[src/rtl/spi_flash_rom_loader.sv]
// Boot loader that copies a program image from SPI flash into instruction ROM.
// Wakes the flash with 0xAB, waits a guard time, issues one READ (0x03) at
// FLASH_START_ADDR and streams WORD_COUNT big-endian 16-bit words, writing each
// word into ROM with a one-cycle rom_load strobe.
// Ports:
//   CLK, reset (async, active high), start (one-cycle load request)
//   FLASH_IO1 (MISO) in; FLASH_SCK/SSB/IO0 (mode-0 SPI), FLASH_IO2/IO3 tied high
//   rom_address/rom_data/rom_load: ROM write port
//   busy: load in progress; done: sticky completion flag
module spi_flash_rom_loader #(
  parameter logic [23:0] FLASH_START_ADDR = 24'h100000,
  parameter int          WORD_COUNT       = 16384,
  parameter int          SCK_DIV          = 2,
  parameter int          WAKE_GUARD       = 48
) (
  input  logic        CLK,
  input  logic        reset,
  input  logic        start,
  input  logic        FLASH_IO1,
  output logic        FLASH_SCK,
  output logic        FLASH_SSB,
  output logic        FLASH_IO0,
  output logic        FLASH_IO2,
  output logic        FLASH_IO3,
  output logic [14:0] rom_address,
  output logic [15:0] rom_data,
  output logic        rom_load,
  output logic        busy,
  output logic        done
);

  localparam int          DIV_W     = (SCK_DIV > 1) ? $clog2(SCK_DIV) : 1;
  localparam int          GRD_W     = (WAKE_GUARD > 1) ? $clog2(WAKE_GUARD) : 1;
  localparam logic [14:0] LAST_ADDR = 15'(WORD_COUNT - 1);

  typedef enum logic [2:0] {
    S_IDLE, S_WAKE_CMD, S_WAKE_GUARD, S_READ_CMD, S_READ_WORD, S_WRITE, S_FINISH
  } state_t;

  state_t             state, state_next;
  logic [DIV_W-1:0]   div_cnt;
  logic [4:0]         bit_cnt;
  logic [GRD_W-1:0]   guard_cnt;
  logic [31:0]        tx_sr;
  logic [15:0]        rx_sr;
  logic               shifting, half_end, sck_rise, sck_fall, last_fall, start_go;
  logic [4:0]         last_bit;

  assign FLASH_IO0 = tx_sr[31];
  assign FLASH_IO2 = 1'b1;
  assign FLASH_IO3 = 1'b1;

  always_comb begin
    shifting   = 1'b0;
    last_bit   = 5'd0;
    state_next = state;
    case (state)
      S_WAKE_CMD:  begin shifting = 1'b1; last_bit = 5'd7;  end
      S_READ_CMD:  begin shifting = 1'b1; last_bit = 5'd31; end
      S_READ_WORD: begin shifting = 1'b1; last_bit = 5'd15; end
      default:     ;
    endcase
    // Each bit is SCK_DIV cycles low then SCK_DIV cycles high; a bit ends on
    // the falling edge so SCK is always low when a shift state is left.
    half_end  = shifting && (div_cnt == DIV_W'(SCK_DIV - 1));
    sck_rise  = half_end && !FLASH_SCK;
    sck_fall  = half_end && FLASH_SCK;
    last_fall = sck_fall && (bit_cnt == last_bit);
    start_go  = (state == S_IDLE) && start;
    case (state)
      S_IDLE:       if (start_go) state_next = S_WAKE_CMD;
      S_WAKE_CMD:   if (last_fall) state_next = S_WAKE_GUARD;
      S_WAKE_GUARD: if (guard_cnt == GRD_W'(WAKE_GUARD - 1)) state_next = S_READ_CMD;
      S_READ_CMD:   if (last_fall) state_next = S_READ_WORD;
      S_READ_WORD:  if (last_fall) state_next = S_WRITE;
      // Flash auto-increments while SSB stays low, so the next word just
      // continues clocking with no new command.
      S_WRITE:      state_next = (rom_address == LAST_ADDR) ? S_FINISH : S_READ_WORD;
      S_FINISH:     state_next = S_IDLE;
      default:      state_next = S_IDLE;
    endcase
  end

  always_ff @(posedge CLK or posedge reset) begin
    if (reset) state <= S_IDLE;
    else       state <= state_next;
  end

  // SPI shift engine
  always_ff @(posedge CLK or posedge reset) begin
    if (reset) begin
      FLASH_SCK <= 1'b0;
      div_cnt   <= '0;
      bit_cnt   <= '0;
      guard_cnt <= '0;
      tx_sr     <= '0;
      rx_sr     <= '0;
    end else begin
      if (shifting) begin
        div_cnt <= half_end ? '0 : div_cnt + 1'b1;
        if (half_end) FLASH_SCK <= ~FLASH_SCK;
        if (sck_fall) begin
          bit_cnt <= last_fall ? 5'd0 : bit_cnt + 5'd1;
          tx_sr   <= {tx_sr[30:0], 1'b0};
        end
        // MISO is captured on the cycle SCK rises; flash drove it on the fall.
        if (sck_rise && state == S_READ_WORD) rx_sr <= {rx_sr[14:0], FLASH_IO1};
      end else begin
        div_cnt   <= '0;
        bit_cnt   <= '0;
        FLASH_SCK <= 1'b0;
      end
      guard_cnt <= (state == S_WAKE_GUARD) ? guard_cnt + 1'b1 : '0;
      if (start_go)
        tx_sr <= {8'hAB, 24'h0};
      else if (state == S_WAKE_GUARD && state_next == S_READ_CMD)
        tx_sr <= {8'h03, FLASH_START_ADDR};
    end
  end

  // Pin / ROM-port registers, driven from the next state so they line up
  // exactly with the state they belong to.
  always_ff @(posedge CLK or posedge reset) begin
    if (reset) begin
      FLASH_SSB   <= 1'b1;
      rom_address <= '0;
      rom_data    <= '0;
      rom_load    <= 1'b0;
      busy        <= 1'b0;
      done        <= 1'b0;
    end else begin
      FLASH_SSB <= !(state_next inside {S_WAKE_CMD, S_READ_CMD, S_READ_WORD, S_WRITE});
      rom_load  <= (state_next == S_WRITE);
      if (start_go) begin
        busy        <= 1'b1;
        done        <= 1'b0;
        rom_address <= '0;
      end else if (state_next == S_FINISH) begin
        busy <= 1'b0;
        done <= 1'b1;
      end
      if (state == S_WRITE && state_next == S_READ_WORD) rom_address <= rom_address + 15'd1;
      if (state == S_READ_WORD && state_next == S_WRITE) rom_data <= rx_sr;
    end
  end

endmodule

[config.mk]
export PLATFORM = ihp-sg13g2
export DESIGN_NAME = spi_flash_rom_loader
export DESIGN_NICKNAME = d
export VERILOG_FILES = /design/src/rtl/spi_flash_rom_loader.sv
export SDC_FILE = /design/constraint.sdc
export NUM_CORES = 1
export LEC_CHECK = 0
export BUFFER_PORTS_ARGS = -buffer_cell sg13g2_buf_2
export CAP_MARGIN = 5
export CORE_ASPECT_RATIO = 1.5
export CORE_MARGIN = 22
export CORE_UTILIZATION = 35
export DETAILED_ROUTE_END_ITERATION = 7
export PLACE_DENSITY = 0.59
export SETUP_SLACK_MARGIN = 0.3
export SLEW_MARGIN = 20
export SYNTH_ARGS = -nofsm -noshare
export SYNTH_HDL_FRONTEND = slang
export SYNTH_SLANG_ARGS = --single-unit
[constraint.sdc]
create_clock -name CLK -period 3 [get_ports CLK]
set_input_delay 0.9 -clock CLK [delete_from_list [all_inputs] [get_ports CLK]]
set_output_delay 0.9 -clock CLK [all_outputs]
set_load 0.01 [all_outputs]
==> results of run 1 <==
[synthesized netlist by cell type, drive strengths merged]
| library cell | instances |
|---|---|
| nand2 | 20 |
| or3 | 2 |
| buf | 11 |
| a21oi | 12 |
| mux2 | 36 |
| nand3b | 3 |
| o21ai | 17 |
| and4 | 1 |
| inv | 22 |
| a221oi | 2 |
| and3 | 4 |
| xor2 | 5 |
| a21o | 8 |
| dfrbpq | 79 |
| xnor2 | 7 |
| nor4 | 4 |
| nor2b | 4 |
| and2 | 4 |
| tiehi | 1 |
| nor3 | 4 |
| nand4 | 6 |
| or4 | 2 |
| a22oi | 10 |
| nor2 | 25 |
| nand3 | 12 |
| nand2b | 4 |
[flip-flops by register name (all words and copies together) (netlist names)]
name / count
FLASH_SCK: 1
FLASH_SSB: 1
bit_cnt: 5
busy: 1
div_cnt: 1
done: 1
guard_cnt: 6
rom_address: 15
rom_data: 16
rom_load: 1
rx_sr: 16
state: 3
tx_sr: 12
[logic make-up (layout without fill, tap and decap cells)]
family	count (synthesis)	count (layout)	synth area share
AO/OA/AOI/OAI	49	49	0.0810
flip-flops	79	79	0.611
AND/OR/NAND/NOR	95	95	0.137
other	1	2	0.00115
XOR/XNOR	12	12	0.0275
buffers and inverters	33	103	0.0390
multiplexers	36	36	0.103
[power by group]
part	switching [mW]	internal, mW	total (mW)
Combinational	0.0148	0.00375	0.0186
Clock	0.323	0.797	1.12
Sequential	0	1.39	1.40
Total	0.338	2.20	2.53
[worst max-delay path, delay by kind of cell, from the launching register on]
kind / cells / cell delay, ns
buffers and inverters: 1 / 0.29
flip-flops: 1 / 0.24
multiplexers: 1 / 0.17
AND/OR/NAND/NOR: 3 / 0.94
[per-layer routing]
metal	routed length, um	track usage
Metal3	4430	0.0719
Metal2	5410	0.114
Metal5	0	0
Metal4	121	0
[how the worst min path moves through the flow]
stage | start | to | slack, ns | depth (start not counted)
after floorplan | tx_sr[25]$_DFFE_PP0P_ | tx_sr[25]$_DFFE_PP0P_ | 0.26 | 2
after global placement | tx_sr[25]$_DFFE_PP0P_ | tx_sr[25]$_DFFE_PP0P_ | 0.28 | 2
after detailed placement | tx_sr[20]$_DFFE_PP0P_ | tx_sr[20]$_DFFE_PP0P_ | 0.28 | 2
after CTS | tx_sr[20]$_DFFE_PP0P_ | tx_sr[20]$_DFFE_PP0P_ | 0.29 | 2
after global routing | tx_sr[24]$_DFFE_PP0P_ | tx_sr[24]$_DFFE_PP0P_ | 0.31 | 2
final | done$_DFFE_PP0P_ | done$_DFFE_PP0P_ | 0.29 | 2
[layout make-up]
class                           count  area, um2  share of cell area
Clock inverter                      1       5.44            0.000726
Multi-Input combinational cell    192       2210               0.295
Timing Repair Buffer               63        530              0.0707
Clock buffer                       17        749              0.0999
Inverter                           22        120              0.0160
Tie cell                            2       14.5             0.00194
Sequential cell                    79       3870               0.516
==> flow_summary_export.csv, run 1 <==
group,metric,value,unit
layout,diodes,0,
placed_design,finalWeightedCongestion,0.531,
timing,tightest_slew,0.580,ns
worst_setup_path,path_cells,"and4_1 > and3_1 > nand4_1 > buf_1 > mux2_1",
pwr,leakagePower,697,nW
layout,final_common_cell,"dfrbpq_1",
pwr,power.density,338,mW/mm2
worst_setup_path,r2r_setup_slack,1.25,ns
worst_setup_path,crit_fanout,8,
yosys,synth_area_per_cell,20.8,um2
clocking,root_buffer,"buf_8",
pwr,finalPower,2.53,mW
layout,final_nets,381,
detailed_routing,drtAntennaViolNets,0,
placed_design,dpl.cell_count,358,
grt,antenna_found_initial,0,
worst_setup_path,reg2regPathDepth,5,
clocking,insertion_delay,0.29,ns
worst_setup_path,crit_path_end,"rom_data[15]$_DFFE_PP0P_",
timing,hold_viol,0,
clocking,clkTransAtPathRegs,0.03,ns
floorplanning,fp.dieW,154,um
timing,finClkSkew,0.00585,ns
detailed_routing,num_vias,2389,
yosys,synthTopCellsByArea,"dfrbpq_1, mux2_1, nor2_1, o21ai_1, nand2_1",
worst_setup_path,regToRegEndpoint,"rom_data[15]$_DFFE_PP0P_",
layout,drive_gt1_frac,0.162,
layout,mostFrequentLayoutCells,"dfrbpq_1, buf_2, mux2_1, nor2_1",
timing,drv_slew,0,
clocking,cts_inserted_buffers,17,
clocking,post_cts_resized,0,
placed_design,port_buffers,40,
timing,finalCriticalPeriod,1.75,ns
floorplanning,n_tap_cell,0,
run,maxCapViolCount,0,
worst_setup_path,criticalPathCategory,"reg -> reg",
timing,fmax,571,MHz
run_status,outcome,"complete, but fails checks",
yosys,netlist_area,0.00633,mm2
floorplanning,num_io_pins,43,
layout,postLayoutCoreUtil,0.422,
timing,drv_fanout,1,
grt,grt_pass1_wl,16.1,mm
timing,rsz0062_at_grt,"no",
worst_setup_path,worst_setup_path_start_kind,"flop",
timing,finalSetupTns,0,ns
yosys,yosysSeqAreaShare,0.611,
detailed_routing,wl,9.96,mm
layout,final_cells,376,
timing,holdWs,0.288,ns
clocking,postCtsSetupRepairBufs,0,
grt,grt_max_degree,17,
detailed_routing,drc_errors,0,
timing,period_share,0.584,
yosys,ys_ff_latch,79,
placed_design,post-place-ws,1.09,ns
clocking,clock-sinks,79,
worst_setup_path,arrival,1.92,ns
placed_design,post_dp_cell_area,0.00674,mm2
detailed_routing,vias_per_cell,6.35,
detailed_routing,first_pass_iters,4,
clocking,tritoncts,"built",
worst_setup_path,required,3.17,ns
run_status,violations,"fanout limit",
yosys,yosys.area.top_type,"dfrbpq_1",
yosys,synth.distinct_cells,31,
grt,grt_overflow,0,
floorplanning,row_count,43,
yosys,synthCells,305,
clocking,clk_path_buf_depth,2,
pwr,ir_drop,5840,uV
layout,fin_area,0.00750,mm2
timing,slew_headroom,0.769,
worst_setup_path,r2r_start,"div_cnt$_DFF_PP0_",
grt,grt_pass1_vias,2488,
grt,track_usage,0.0452,
floorplanning,die_h,209,um
floorplanning,start_util,0.356,
floorplanning,dieArea,0.0321,mm2
timing,post-route-worst-setup-slack,1.25,ns
hold_path,hp-class,"reg -> reg",
clocking,cts_max_level,4,
placed_design,dpl.hpwl,7.62,mm
worst_setup_path,setup.worst_path.start,"div_cnt$_DFF_PP0_",
detailed_routing,wl_per_cell,26.5,um
worst_setup_path,crit_path_end_kind,"flop",
worst_setup_path,slowest_stage,"nand4_1",
layout,syn_to_final_growth,18.4,%
worst_setup_path,slowest_delay,0.51,ns
layout,n_fill_cell,1038,
timing,setup_viol,0,
floorplanning,core_area,0.0178,mm2
clocking,cts_hold_buffers,0,
detailed_routing,drtIter0Drc,109,
yosys,ys.warnings.count,1,
yosys,synth_top_cell_area_share,0.611,
(Power assumes the default switching activity.)
==> run 2: changes to the inputs <==
- PLACE_DENSITY: 0.59 -> 0.61
- clock period: 3 -> 1.6 ns (I/O delays scaled with it)
==> run 2 against run 1 <==
Effect of this change: the run still ends with fanout limit unresolved; wire length increased by 3.4%; final area rose by 3.7%; setup slack got worse by 0.90 ns; cell count up 6.9%; flip-flop and latch count stayed put; first-iteration DRC count grew 50%; clock-buffer cell count unchanged; global-route usage is 0.097 points higher; register-to-register slack worse by 0.90 ns; critical endpoint is now rom_address[11]$_DFFE_PP0P_; largest cell class unchanged; largest power group unchanged.
==> flow_summary_export.csv, run 2 (synthesis results as in run 1) <==
group,metric,value,unit
run_status,outcome,"complete, but fails checks",
run_status,violations,"fanout limit",
clocking,clk_path_buf_depth,2,
detailed_routing,routed-wl-metal3,4.44,mm
pwr,sequentialPowerShare,0.551,
worst_setup_path,r2r_start,"rom_address[8]$_DFFE_PP0P_",
timing,finalSetupTns,0,ns
floorplanning,die_h,209,um
worst_setup_path,path_cells,"nand4_1 > buf_1 > buf_1 > nor4_2 > buf_1 > nand3b_1 > nand3_1 > o21ai_1",
worst_setup_path,criticalPathCategory,"reg -> reg",
floorplanning,start_util,0.356,
worst_setup_path,slowest_stage,"dfrbpq_1",
detailed_routing,vias_per_cell,6.10,
floorplanning,dieArea,0.0321,mm2
pwr,power.share.clock,0.441,
floorplanning,fp.dieW,154,um
floorplanning,row_count,43,
layout,drive_gt1_frac,0.226,
floorplanning,num_io_pins,43,
worst_setup_path,crit_top_cell,"buf_1",
layout,syn_to_final_growth,22.8,%
pwr,swShare,0.133,
placed_design,port_buffers,40,
pwr,p_sw,631,uW
pwr,power.density,611,mW/mm2
timing,tightest_slew,0.285,ns
timing,fmax,797,MHz
placed_design,post_dp_cell_area,0.00681,mm2
timing,finClkSkew,0.00332,ns
placed_design,finalWeightedCongestion,0.524,
pwr,leakagePower,678,nW
layout,diodes,0,
clocking,tritoncts,"built",
detailed_routing,wl_per_cell,25.6,um
grt,grt_pass1_wl,16.2,mm
layout,final_cells,402,
clocking,root_buffer,"buf_8",
detailed_routing,first_pass_iters,4,
layout,postLayoutCoreUtil,0.437,
grt,grt_max_degree,17,
worst_setup_path,crit_path_end_kind,"flop",
detailed_routing,drtAntennaViolNets,0,
clocking,clock-sinks,79,
worst_setup_path,r2r_setup_slack,0.35,ns
timing,drv_fanout,1,
hold_path,hp-class,"reg -> reg",
timing,holdWs,0.293,ns
timing,finalCriticalPeriod,1.25,ns
grt,grt_pass1_vias,2547,
timing,setup_viol,0,
grt,grt_overflow,0,
floorplanning,n_tap_cell,0,
detailed_routing,wl_metal2,5.50,mm
hold_path,hold-path-cell-count,2,
clocking,cts_max_level,4,
floorplanning,core_area,0.0178,mm2
layout,final_common_cell,"dfrbpq_1",
placed_design,dpl.hpwl,7.80,mm
worst_setup_path,reg2regPathDepth,8,
timing,period_share,0.784,
worst_setup_path,crit_fanout,6,
worst_setup_path,required,1.77,ns
grt,track_usage,0.0462,
timing,post-route-worst-setup-slack,0.346,ns
pwr,ir_drop,16700,uV
layout,final_nets,407,
hold_path,min_to,"tx_sr[24]$_DFFE_PP0P_",
placed_design,dpl.cell_count,364,
worst_setup_path,regToRegEndpoint,"rom_address[11]$_DFFE_PP0P_",
worst_setup_path,arrival,1.42,ns
worst_setup_path,slowest_delay,0.24,ns
detailed_routing,num_vias,2453,
detailed_routing,wl,10.3,mm
clocking,clkTransAtPathRegs,0.03,ns
layout,fin_area,0.00778,mm2
timing,rsz0062_at_grt,"yes",
worst_setup_path,worst_setup_path_start_kind,"flop",
layout,mostFrequentLayoutCells,"dfrbpq_1, buf_2, mux2_1, buf_1, nor2_1",
layout,reg.largest.list,"rom_data (16), rx_sr (16), rom_address (15)",
grt,antenna_found_initial,0,
timing,hold_viol,0,
clocking,insertion_delay,0.29,ns
run,maxCapViolCount,0,
placed_design,post-place-ws,0.209,ns
pwr,internal_power,4.12,mW
detailed_routing,wl_metal4,359,um
clocking,cts_inserted_buffers,17,
timing,slew_headroom,0.886,
detailed_routing,drtIter0Drc,164,
timing,drv_slew,0,
detailed_routing,drc_errors,0,
pwr,combPwrFrac,0.008,
hold_path,holdCritStartpoint,"tx_sr[24]$_DFFE_PP0P_",
pwr,finalPower,4.75,mW
-- run 2: final cells by class --
cell class / instances / area [um2]
Timing Repair Buffer: 89 / 758
Sequential cell: 79 / 3880
Clock inverter: 1 / 5.44
Clock buffer: 17 / 749
Multi-Input combinational cell: 192 / 2250
Inverter: 22 / 127
Fill cell: 1046 / 10000
Tie cell: 2 / 14.5
-- run 2: repair_timing --
action,in CTS,in global routing
setup endpoints to repair,30,43
pin swaps,3,6
setup buffers,6,14
hold buffers,0,0
resized for setup,4,16
-- run 2: how the worst max path moves through the flow --
| stage | slack [ns] | startpoint | cells after the start | endpoint |
|---|---|---|---|---|
| finish | 0.35 | rom_address[8]$_DFFE_PP0P_ | 8 | rom_address[11]$_DFFE_PP0P_ |
| global route | 0.26 | rom_address[8]$_DFFE_PP0P_ | 8 | rom_address[11]$_DFFE_PP0P_ |
| CTS | 0.29 | rom_address[0]$_DFFE_PP0P_ | 7 | rom_address[1]$_DFFE_PP0P_ |
| detailed placement | 0.21 | div_cnt$_DFF_PP0_ | 5 | rom_data[10]$_DFFE_PP0P_ |
| global placement | 0.26 | div_cnt$_DFF_PP0_ | 5 | rom_data[10]$_DFFE_PP0P_ |
| floorplan | 0.43 | rom_address[0]$_DFFE_PP0P_ | 5 | rom_address[9]$_DFFE_PP0P_ |
-- run 2: critical path: cells and delay by family, from the launching register on --
kind / cells / cell delay, ns
simple gates: 4 / 0.49
compound gates: 1 / 0.06
flops: 1 / 0.24
buf+inv: 3 / 0.35
-- run 2: power groups by stage --
| stage | Sequential [mW] | Clock, mW | Combinational [mW] |
|---|---|---|---|
| 6_report | 2.62 | 2.10 | 0.0381 |
| 5_1_grt | 2.61 | 2.21 | 0.0432 |
| 4_1_cts | 2.62 | 2.13 | 0.0392 |
| 3_5_place_dp | 2.64 | 0 | 0.0389 |
| 3_3_place_gp | 2.64 | 0 | 0.0383 |
| 2_1_floorplan | 2.64 | 0 | 0.0204 |
-- run 2: routing by layer --
| metal | share of wire | GRT usage |
|---|---|---|
| Metal3 | 0.43 | 0.0722 |
| Metal2 | 0.53 | 0.118 |
| Metal4 | 0.035 | 0 |
| Metal5 | 0 | 0 |
==> run 3: changes to the inputs <==
- ABC_AREA: not set -> 1
- clock period: 1.6 -> 1.07 ns (I/O delays scaled with it)
==> run 3 against run 2 <==
Effect of this change: the run ends with fanout limit, setup timing unresolved; sequential share of layout area is 13 points lower; critical path depth up 11; fmax down 28%; flip-flop and latch count is the same; first-iteration DRC count grew 6.7%; setup slack worse by 1.0 ns; hold slack got worse by 0.089 ns; utilization is 15 points higher; register-to-register slack lost 1.0 ns; wire length up 34%; sequential power grew 51%; critical path type unchanged; highest routed layer unchanged.
==> flow_summary_export.csv, run 3 <==
group,metric,value,unit
layout,postLayoutCoreUtil,0.588,
placed_design,post_dp_cell_area,0.00765,mm2
floorplanning,die_h,210,um
detailed_routing,first_pass_iters,4,
worst_setup_path,criticalPathCategory,"reg -> reg",
timing,finalSetupTns,-26.40,ns
yosys,ys_ff_latch,79,
clocking,tritoncts,"built",
worst_setup_path,slowest_delay,0.20,ns
detailed_routing,drc_errors,0,
placed_design,finalWeightedCongestion,0.504,
placed_design,post-place-ws,-0.539,ns
worst_setup_path,crit_fanout,4,
detailed_routing,drtIter0Drc,175,
timing,rsz0062_at_grt,"yes",
worst_setup_path,crit_family,"buffers and inverters",
worst_setup_path,regToRegEndpoint,"state[2]$_DFF_PP0_",
grt,grt_max_degree,17,
yosys,netlist_area,0.00643,mm2
hold_path,hp-class,"in -> reg",
yosys,synth_common_cells,"dfrbpq_1, nand2_1, inv_1, o21ai_1, nand3_1",
clocking,clk_path_buf_depth,2,
clocking,clkTransAtPathRegs,0.03,ns
timing,hold_viol,0,
pwr,power.density,703,mW/mm2
detailed_routing,wl,13.8,mm
layout,mostFrequentLayoutCells,"buf_1, dfrbpq_1, buf_8, buf_2",
timing,slew_headroom,0.907,
placed_design,dpl.cell_count,498,
timing,finClkSkew,0.0119,ns
yosys,yosysMostFrequentCell,"dfrbpq_1",
hold_path,min_to,"rx_sr[0]$_DFFE_PP0P_",
floorplanning,row_count,43,
floorplanning,start_util,0.359,
clocking,insertion_delay,0.30,ns
hold_path,holdCritStartpoint,"FLASH_IO1",
yosys,ys.warnings.count,1,
clocking,cts_inserted_buffers,17,
worst_setup_path,path_cells,"inv_4 > nand2_2 > nor2_2 > nor2_2 > buf_1 > a21oi_2 > nor2_2 > nand2_2 > o21ai_1 > buf_1 > buf_1 > buf_1 > buf_1 > buf_1 > buf_1 > buf_1 > buf_1 > buf_1 > buf_1",
yosys,synth_flop_cell,"dfrbpq_1",
floorplanning,num_io_pins,43,
detailed_routing,drtAntennaViolNets,0,
pwr,finalPower,7.42,mW
worst_setup_path,reg2regPathDepth,19,
clocking,cts_hold_buffers,0,
worst_setup_path,r2r_start,"state[1]$_DFF_PP0_",
detailed_routing,num_vias,3309,
pwr,leakagePower,569,nW
worst_setup_path,required,1.25,ns
yosys,synth_area_per_cell,17.4,um2
layout,final_nets,609,
worst_setup_path,slowest_stage,"dfrbpq_2",
pwr,p_sw,1.05,mW
layout,fin_area,0.0106,mm2
timing,drv_fanout,1,
layout,reg.largest.list,"rom_data (16), rx_sr (16), rom_address (15)",
pwr,ir_drop,8980,uV
run_status,violations,"fanout limit, setup timing",
grt,grt_pass1_vias,3269,
clocking,cts_max_level,4,
run_status,outcome,"complete, but fails checks",
pwr,combPwrFrac,0.009,
detailed_routing,wl_per_cell,22.4,um
timing,period_share,1.63,
clocking,clock-sinks,79,
yosys,yosysSeqAreaShare,0.602,
hold_path,hold-path-cell-count,3,
timing,finalCriticalPeriod,1.74,ns
run,maxCapViolCount,0,
timing,holdWs,0.204,ns
timing,post-route-worst-setup-slack,-0.672,ns
worst_setup_path,worst_setup_path_start_kind,"flop",
placed_design,port_buffers,40,
timing,drv_slew,0,
placed_design,dpl.hpwl,8.79,mm
grt,track_usage,0.0561,
floorplanning,fp.dieW,155,um
grt,antenna_found_initial,0,
layout,n_fill_cell,926,
yosys,synthTopCellsByArea,"dfrbpq_1, nand2_1, o21ai_1, inv_1, nand3_1",
clocking,root_buffer,"buf_8",
worst_setup_path,crit_top_cell,"buf_1",
timing,setup_viol,70,
grt,grt_overflow,0,
layout,diodes,0,
pwr,power.share.clock,0.457,
yosys,synth.distinct_cells,26,
worst_setup_path,path_buf_inv,12,
timing,fmax,574,MHz
layout,syn_to_final_growth,64.0,%
worst_setup_path,r2r_setup_slack,-0.67,ns
yosys,synthCells,369,
worst_setup_path,arrival,1.92,ns
detailed_routing,vias_per_cell,5.35,
worst_setup_path,crit_path_end_kind,"flop",
layout,drive_gt1_frac,0.380,
floorplanning,core_area,0.0179,mm2
pwr,internal_power,6.37,mW
grt,grt_pass1_wl,20.5,mm
pwr,sequentialPowerShare,0.534,
floorplanning,dieArea,0.0325,mm2
floorplanning,n_tap_cell,0,
layout,final_common_cell,"buf_1",
pwr,swShare,0.142,
timing,tightest_slew,0.234,ns
yosys,synth_top_cell_area_share,0.602,
layout,final_cells,618,
yosys,yosys.area.top_type,"dfrbpq_1",
## run 3: final cells by class
type / instances / area [um2] / share of cell area
clock buffers: 31 / 851 / 0.0806
clock inverters: 1 / 5.44 / 0.000516
inverters: 49 / 341 / 0.0323
multi-input cells: 226 / 2350 / 0.222
flip-flops and latches: 79 / 3900 / 0.370
tie cells: 2 / 14.5 / 0.00138
repair buffers: 230 / 3090 / 0.293
## run 3: repair_timing
| action | in CTS | in global routing |
|---|---|---|
| pin swaps | 18 | 19 |
| endpoints found under the setup margin | 113 | 116 |
| setup buffers | 61 | 27 |
| gates resized for setup | 101 | 72 |
## run 3: worst register-to-register path, delay by kind of cell (launching register included)
family | cells | stage delay [ns]
flip-flops | 1 | 0.20
buffers and inverters | 12 | 0.86
AO/OA/AOI/OAI | 2 | 0.18
AND/OR/NAND/NOR | 5 | 0.37
## run 3: worst max path at each step
stage / depth (start not counted) / slack, ns / to / from
global placement: 14 / -0.48 / rom_address[7]$_DFFE_PP0P_ / state[0]$_DFF_PP0_
detailed placement: 14 / -0.54 / rom_address[12]$_DFFE_PP0P_ / state[0]$_DFF_PP0_
finish: 19 / -0.67 / state[2]$_DFF_PP0_ / state[1]$_DFF_PP0_
global route: 19 / -0.80 / state[2]$_DFF_PP0_ / state[1]$_DFF_PP0_
floorplan: 13 / -0.61 / rom_address[9]$_DFFE_PP0P_ / rom_address[1]$_DFFE_PP0P_
CTS: 12 / -0.47 / rom_address[7]$_DFFE_PP0P_ / rom_address[1]$_DFFE_PP0P_
## run 3: layer usage
metal / vias to the layer above / wire length (um) / global-route usage
Metal1: 1745 / - / -
Metal2: 1477 / 8060 / 0.158
Metal3: 87 / 5130 / 0.0749
Metal4: 0 / 642 / 0.000832
Metal5: - / 0 / 0
## run 3: power by group through the flow
stage,logic [mW],clock network (mW),registers [mW]
2_1_floorplan,0.0325,0,4.00
3_3_place_gp,0.0683,0,4.00
3_5_place_dp,0.0699,0,4.00
4_1_cts,0.0706,3.45,3.96
5_1_grt,0.0769,3.56,3.96
6_report,0.0692,3.39,3.96
## run 3: cell families after synthesis
family / synth area share
XOR/XNOR: 0.0180
other: 0.00113
AO/OA/AOI/OAI: 0.0843
buffers and inverters: 0.0705
multiplexers: 0.0254
AND/OR/NAND/NOR: 0.199
flip-flops: 0.602
